## src/rtl/nibble_packer.sv

```systemverilog
// Packs pairs of 4-bit results into bytes (first nibble in bits 3:0) and queues
// them in a small circular FIFO with sticky overflow reporting.
module nibble_packer #(
    parameter int DEPTH = 4,
    parameter int CW    = 3
) (
    input  logic          clk,
    input  logic          rst,
    input  logic [3:0]    pi_nib,
    input  logic          pi_nib_vld,
    input  logic          pi_flush,
    input  logic          pi_byte_rdy,
    output logic [7:0]    po_byte,
    output logic          po_byte_vld,
    output logic [CW-1:0] po_cnt,
    output logic          po_full,
    output logic          po_ovf
);

    localparam int AW = (DEPTH > 1) ? $clog2(DEPTH) : 1;

    typedef enum logic {
        ST_LOW,
        ST_HIGH
    } state_t;

    state_t          state_q, state_d;
    logic [3:0]      held_low_q, held_low_d;
    logic            push;
    logic [7:0]      push_data;

    logic [7:0]      mem [DEPTH];
    logic [AW-1:0]   wr_ptr_q, rd_ptr_q;
    logic [CW-1:0]   cnt_q, cnt_d;
    logic            full_q;
    logic            ovf_q;
    logic            pop;
    logic            wr_en;

    // Packer FSM: next state, held nibble and push request
    always_comb begin
        state_d    = state_q;
        held_low_d = held_low_q;
        push       = 1'b0;
        push_data  = '0;
        unique case (state_q)
            ST_LOW: begin
                if (pi_nib_vld && !pi_flush) begin
                    held_low_d = pi_nib;
                    state_d    = ST_HIGH;
                end else if (pi_nib_vld && pi_flush) begin
                    push      = 1'b1;
                    push_data = {4'h0, pi_nib};
                end
            end
            ST_HIGH: begin
                if (pi_nib_vld) begin
                    push      = 1'b1;
                    push_data = {pi_nib, held_low_q};
                    state_d   = ST_LOW;
                end else if (pi_flush) begin
                    push      = 1'b1;
                    push_data = {4'h0, held_low_q};
                    state_d   = ST_LOW;
                end
            end
            default: state_d = ST_LOW;
        endcase
    end

    always_ff @(posedge clk or posedge rst) begin
        if (rst) begin
            state_q    <= ST_LOW;
            held_low_q <= '0;
        end else begin
            state_q    <= state_d;
            held_low_q <= held_low_d;
        end
    end

    // When full, a simultaneous pop frees the head slot, which is exactly the
    // slot the write pointer addresses, so the new byte lands at the tail.
    assign pop   = (cnt_q != '0) && pi_byte_rdy;
    assign wr_en = push && (!full_q || pop);

    always_comb begin
        cnt_d = cnt_q;
        unique case ({wr_en, pop})
            2'b10:   cnt_d = cnt_q + CW'(1);
            2'b01:   cnt_d = cnt_q - CW'(1);
            default: cnt_d = cnt_q;
        endcase
    end

    always_ff @(posedge clk or posedge rst) begin
        if (rst) begin
            for (int unsigned i = 0; i < DEPTH; i++) begin
                mem[i] <= '0;
            end
            wr_ptr_q <= '0;
            rd_ptr_q <= '0;
            cnt_q    <= '0;
            full_q   <= 1'b0;
            ovf_q    <= 1'b0;
        end else begin
            if (wr_en) begin
                mem[wr_ptr_q] <= push_data;
                wr_ptr_q      <= wr_ptr_q + AW'(1);
            end
            if (pop) begin
                rd_ptr_q <= rd_ptr_q + AW'(1);
            end
            if (push && full_q && !pop) begin
                ovf_q <= 1'b1;
            end
            cnt_q  <= cnt_d;
            full_q <= (cnt_d == CW'(DEPTH));
        end
    end

    // Storage is cleared on reset so the head byte reads 8'h00 while reset holds
    assign po_byte     = mem[rd_ptr_q];
    assign po_byte_vld = (cnt_q != '0);
    assign po_cnt      = cnt_q;
    assign po_full     = full_q;
    assign po_ovf      = ovf_q;

endmodule

```

## config.mk

```make
export PLATFORM = ihp-sg13g2
export DESIGN_NAME = nibble_packer
export DESIGN_NICKNAME = d
export VERILOG_FILES = /design/src/rtl/nibble_packer.sv
export SDC_FILE = /design/constraint.sdc
export NUM_CORES = 1
export LEC_CHECK = 0
export ABC_CLOCK_PERIOD_IN_PS = 1100
export BUFFER_PORTS_ARGS = -buffer_cell sg13g2_buf_2
export CAP_MARGIN = 20
export CORE_UTILIZATION = 52
export DETAILED_ROUTE_END_ITERATION = 10
export HOLD_SLACK_MARGIN = 0.06
export PLACE_DENSITY = 0.77
export SYNTH_ARGS = -nofsm -noshare
export SYNTH_HDL_FRONTEND = slang
export SYNTH_SLANG_ARGS = --single-unit
```

## constraint.sdc

```tcl
create_clock -name clk -period 1.1 [get_ports clk]
set_input_delay 0.11 -clock clk [delete_from_list [all_inputs] [get_ports clk]]
set_output_delay 0.11 -clock clk [all_outputs]
set_load 0.05 [all_outputs]
```

==> results of run 1 <==
## metal layers
metal / wire length, um / part of all wire [%]
Metal2: 3574 / 53
Metal3: 2969 / 44
Metal4: 249 / 3.7
Metal5: 0 / 0
## flip-flops by register name, indices dropped and copies added, names as in the netlist
register,flops
rd_ptr_q,2
state_q,1
mem,32
held_low_q,4
po_cnt,3
po_full,1
wr_ptr_q,2
po_ovf,1
## cell usage after synthesis (3+ instances only)
master    count
xnor2_1       6
nand4_1       7
nor2_1        8
a21o_1        5
and2_1        5
nand2b_1      3
nor3_1        3
mux2_1       37
dfrbpq_1     46
buf_4         4
inv_1        12
nand3_1       6
nor2b_1       3
nand2_1       4
mux4_1        8
o21ai_1       5
## layout by cell type, fill, tap and decap left out, types with 2 or more instances in the layout
cell,count
dfrbpq_1,41
mux2_1,37
buf_1,21
buf_4,20
buf_2,19
inv_1,13
nor2_1,8
mux4_1,8
nand4_1,7
xnor2_1,6
nand3_1,6
and2_1,5
o21ai_1,5
a21o_1,5
dfrbpq_2,5
nand2_1,4
nand2b_1,3
nor2b_1,3
nor3_1,3
inv_2,2
buf_8,2
## through the flow
stage | power, W | hold slack [ns]
2_1_floorplan | 0.004634 | 0.1659
3_3_place_gp | 0.004992 | 0.2721
3_5_place_dp | 0.005068 | 0.2883
4_1_cts | 0.005836 | 0.08257
5_1_grt | 0.006149 | 0.06556
6_report | 0.005926 | 0.08201
## kinds of logic (layout without fill, tap and decap cells)
kind of cell | Yosys count | count (layout)
buf+inv | 19 | 78
simple gates | 43 | 43
compound gates | 12 | 12
mux | 45 | 45
xor+xnor | 6 | 6
flops | 46 | 46
## area by class of cell
class / count / area, um^2
fill: 349 / 2607
inverter: 13 / 74.39
multi-input combinational: 106 / 1591
clock buffer: 14 / 166.9
clock inverter: 2 / 10.89
timing repair buffer: 49 / 511.7
sequential: 46 / 2263
## report_power, final
part | switching, W | internal [W]
Clock | 0.000385 | 0.000357
Sequential | 0.000287 | 0.00303
Combinational | 0.000838 | 0.00103
## critical path, cell delays in order, from the launching register on
cell,delay (ns)
dfrbpq_1,0.24
a21oi_2,0.10
nor2_2,0.13
nand4_1,0.16
buf_4,0.15
mux2_1,0.15
## final timing paths
check                      cells past startpoint                from  slack [ns]                   endpoint
min in group asynchronous                      2                 rst        0.13        mem[11]$_DFFE_PP0P_
setup reg to reg                               5   state_q$_DFF_PP0_        0.04         mem[2]$_DFFE_PP0P_
hold / removal                                 2           pi_nib[3]        0.08  held_low_q[3]$_DFFE_PP0P_
setup / recovery                               5   state_q$_DFF_PP0_        0.04         mem[2]$_DFFE_PP0P_
hold reg to reg                                2  po_ovf$_DFFE_PP0P_        0.31         po_ovf$_DFFE_PP0P_
max in group asynchronous                      4                 rst        0.63         mem[2]$_DFFE_PP0P_
## repair_timing
action | CTS | global route
endpoints found under the setup margin | 9 | 39
setup buffers | 1 | 6
hold buffers | 1 | 0
hold endpoints to repair | 1 | 0
resized for setup | 7 | 12
pin swaps | 1 | 6
==> impl_metrics.toml, run 1 <==
[status]
outcome = "complete, no violations"

[sta]
setup_viol = 0
min_period_ns = 1.064
layout_setup_ws_ns = 0.03592
tightest_slew_ns = 0.2383
maxSlewViolCount = 0
drv_fanout = 0
hold_viol = 0
fin_skew_ns = 0.006922
relSlewSlack_pct = 90.50
final.setup.tns_ns = 0
fin_crit_sh_pct = 96.73
maxClockFrequency_mhz = 939.8

[detailed_routing]
dr_total_vias = 1491
wl_um = 6792
drc_errors = 0
drtPass1Iterations = 4
drt_iter0_markers = 77
routed_via_density = 6.483
avgRoutedWirePerCell_um = 29.53
ant_nets = 0

[synth]
yosysTopAreaCellShare_pct = 56.56
yosys_register_bits = 46
synthXorXnorAreaFrac_pct = 2.186
yosysWarnings = 1
synth_comb_area_leader = "multiplexers"
syn_inst = 171
syn-num-nets = 180
yosys.area.top_type = "dfrbpq_1"
synthMuxAreaShare_pct = 24.50
synthSimpleGateAreaFrac_pct = 9.927
yosysSeqAreaShare_pct = 56.56
synth_compound_area_share_pct = 3.188
syn-mean-instance-area_um2 = 23.30
synth_area_um2 = 3984
synth_area_leaders = "dfrbpq_1 57%, mux2_1 17%, mux4_1 7.7%, xnor2_1 2.2%, nand4_1 1.9%"
synth_top_flop_cell = "dfrbpq_1"
ys_types = 23

[clock_network]
htreeDepth = 3
path_clk_slew_ns = 0.05
cts_tree = "built"
cts.sink_count = 46
root_buffer = "buf_4"
cts_buffer_depth = 2
clk_latency_ns = 0.23
cts_buffers = 9

[floorplan]
core_um2 = 7225
rows = 22
dieHeight_um = 122.5
dieArea_um2 = 15010
n_tap_cell = 0
start_util_pct = 55.15
die_w_um = 122.5
pin_count = 23

[pwr]
p_leak_nw = 192.7
p_per_area_nw_per_um2 = 1283
irDropWorstVdd_mv = 9.003

[layout]
antenna_cells = 0
final_layout_size_suffix_gt1_share_pct = 22.17
fin_cells = 230
utilization_pct = 63.91
fin_nets = 234
syn_to_final_growth_pct = 15.89
stdcell_area_um2 = 4618

[global_route]
grt.busiest_layer = "Metal2"
grt_pass1_vias = 1595
antenna_found_initial = 0
grt_first_pass_wirelength_um = 10620
grt_max_degree = 9
grtUsagemetal2_pct = 16.37
track_usage_pct = 6.363
grt_use_metal4_pct = 0.2150
grtUsagemetal3_pct = 9.732
grt_remaining_overflow = 0

[worst_hold_path]
hp-class = "in -> reg"

[setup_path]
crit_arrival_ns = 1.17
required_ns = 1.21
path_class = "reg -> reg"
endpoint_kind = "flop"
cp-start-kind = "flop"
critPathMaxFanout = 8

[placement]
dp.cells = 206
dp_slack_ns = 0.006921
port_buffers = 22
placed_area_um2 = 4271
hpwl_um = 5150
place_congestion = 0.4623

[flow_run]
cap_violations = 0
Note: power is estimated with default switching activity, not from simulation.
==> run 2, diff against run 1 <==
--- a/constraint.sdc
+++ b/constraint.sdc
@@ -3,2 +3,2 @@
 set_output_delay 0.11 -clock clk [all_outputs]
-set_load 0.05 [all_outputs]
+set_load 0.1 [all_outputs]
==> impl_metrics.toml, run 2 (synthesis results as in run 1) <==
[global_route]
grt_first_pass_wirelength_um = 10810
grt_pass1_vias = 1629
grt_remaining_overflow = 0
antenna_found_initial = 0
track_usage_pct = 6.376
grt_max_degree = 9

[detailed_routing]
drc_errors = 0
drtPass1Iterations = 4
dr_total_vias = 1558
avgRoutedWirePerCell_um = 29.51
drt_iter0_markers = 87
wl_um = 6936
routed_via_density = 6.630
ant_nets = 0

[floorplan]
pin_count = 23
rows = 22
dieHeight_um = 122.5
die_w_um = 122.5
dieArea_um2 = 15010
start_util_pct = 55.15
core_um2 = 7225
n_tap_cell = 0

[layout]
final_layout_size_suffix_gt1_share_pct = 22.13
fillerInstances = 334
ff_latch_area_um2 = 2266
multiInputGateArea_um2 = 1591
final_common_cell = "dfrbpq_1"
fin_cells = 235
stdcell_area_um2 = 4846
largest_reg_flops = 32
fin_nets = 239
regMostFlops = "mem"
antenna_cells = 0
syn_to_final_growth_pct = 21.63
final_cell_mix = "39 x dfrbpq_1, 37 x mux2_1, 27 x buf_1"

[clock_network]
htreeDepth = 3
cts_buffers = 9
path_clk_slew_ns = 0.05
clk_latency_ns = 0.23
cts.sink_count = 46
cts_tree = "built"
root_buffer = "buf_4"
cts_buffer_depth = 2

[placement]
port_buffers = 22
dp_slack_ns = -0.03403
hpwl_um = 4972
place_congestion = 0.4612
placed_area_um2 = 4514
dp.cells = 210

[setup_path]
path_class = "reg -> reg"
critPathMaxFanout = 8
required_ns = 1.21
crit_arrival_ns = 1.20
regToRegSetupSlack_ns = 0.02
cp-start-kind = "flop"
endpoint_kind = "flop"

[pwr]
p_leak_nw = 185.8
p_per_area_nw_per_um2 = 1392
irDropWorstVdd_mv = 8.144

[sta]
hold_viol = 0
maxClockFrequency_mhz = 922.5
rsz0062_at_grt = "yes"
setup_viol = 0
hold_slack_ns = 0.08972
tightest_slew_ns = 0.2706
fin_skew_ns = 0.01011
relSlewSlack_pct = 89.21
layout_setup_ws_ns = 0.01599
maxSlewViolCount = 0
fin_crit_sh_pct = 98.55
min_period_ns = 1.084
drv_fanout = 0

[worst_hold_path]
hp-class = "in -> reg"

[status]
outcome = "complete, no violations"

[flow_run]
cap_violations = 0
-- run 2: cell types whose count changed in the layout (fill, tap and decap cells not counted), sizes merged --
cell / change
buf: +5
-- run 2: critical path: stages (launching register included) --
cell      delay, ns
dfrbpq_2       0.20
nor3_2         0.13
o21ai_1        0.09
buf_2          0.10
buf_1          0.08
nand4_1        0.05
buf_4          0.15
mux2_1         0.17
-- run 2: routing by layer --
| metal | vias to the layer above | GRT usage [%] | wire length (um) |
|---|---|---|---|
| Metal5 | - | 0 | 0 |
| Metal3 | 52 | 9.940 | 2995 |
| Metal2 | 727 | 16.37 | 3758 |
| Metal4 | 0 | 0 | 181 |
| Metal1 | 779 | - | - |
-- run 2: repair_timing --
item,CTS,global route
pin swaps,1,5
hold endpoints to repair,1,0
gates cloned,0,0
endpoints found under the setup margin,30,41
hold buffers,1,0
setup buffers,1,7
resized for setup,7,10
-- run 2: through the flow --
step	setup TNS, ns	power, W	util [%]
2_1_floorplan	-2.636	0.005027	-
3_3_place_gp	0	0.005868	62.48
3_5_place_dp	-0.2306	0.005938	62.48
4_1_cts	0	0.006715	65.75
5_1_grt	-0.1805	0.007001	67.08
6_report	0	0.006745	67.08
-- run 2: path summary, 6_finish.rpt --
| check | from | to | depth (start not counted) |
|---|---|---|---|
| max | po_cnt[2]$_DFF_PP0_ | mem[27]$_DFFE_PP0P_ | 7 |
| min | pi_nib[0] | held_low_q[0]$_DFFE_PP0P_ | 2 |
| min in group asynchronous | rst | mem[25]$_DFFE_PP0P_ | 3 |
| min reg2reg | po_ovf$_DFFE_PP0P_ | po_ovf$_DFFE_PP0P_ | 2 |
| max reg2reg | po_cnt[2]$_DFF_PP0_ | mem[27]$_DFFE_PP0P_ | 7 |
| max in group asynchronous | rst | po_full$_DFF_PP0_ | 3 |
-- run 2: layout make-up --
type / instances / share of cell area (%)
Inverter: 13 / 1.535
Clock inverter: 2 / 0.2246
Sequential cell: 46 / 46.76
Timing Repair Buffer: 54 / 15.20
Multi-Input combinational cell: 106 / 32.83
Clock buffer: 14 / 3.444
-- run 2: power breakdown --
group	internal [W]	total (W)	switching, W
logic	0.00139	0.00273	0.00134
clock network	0.000357	0.000744	0.000387
registers	0.00303	0.00327	0.000234
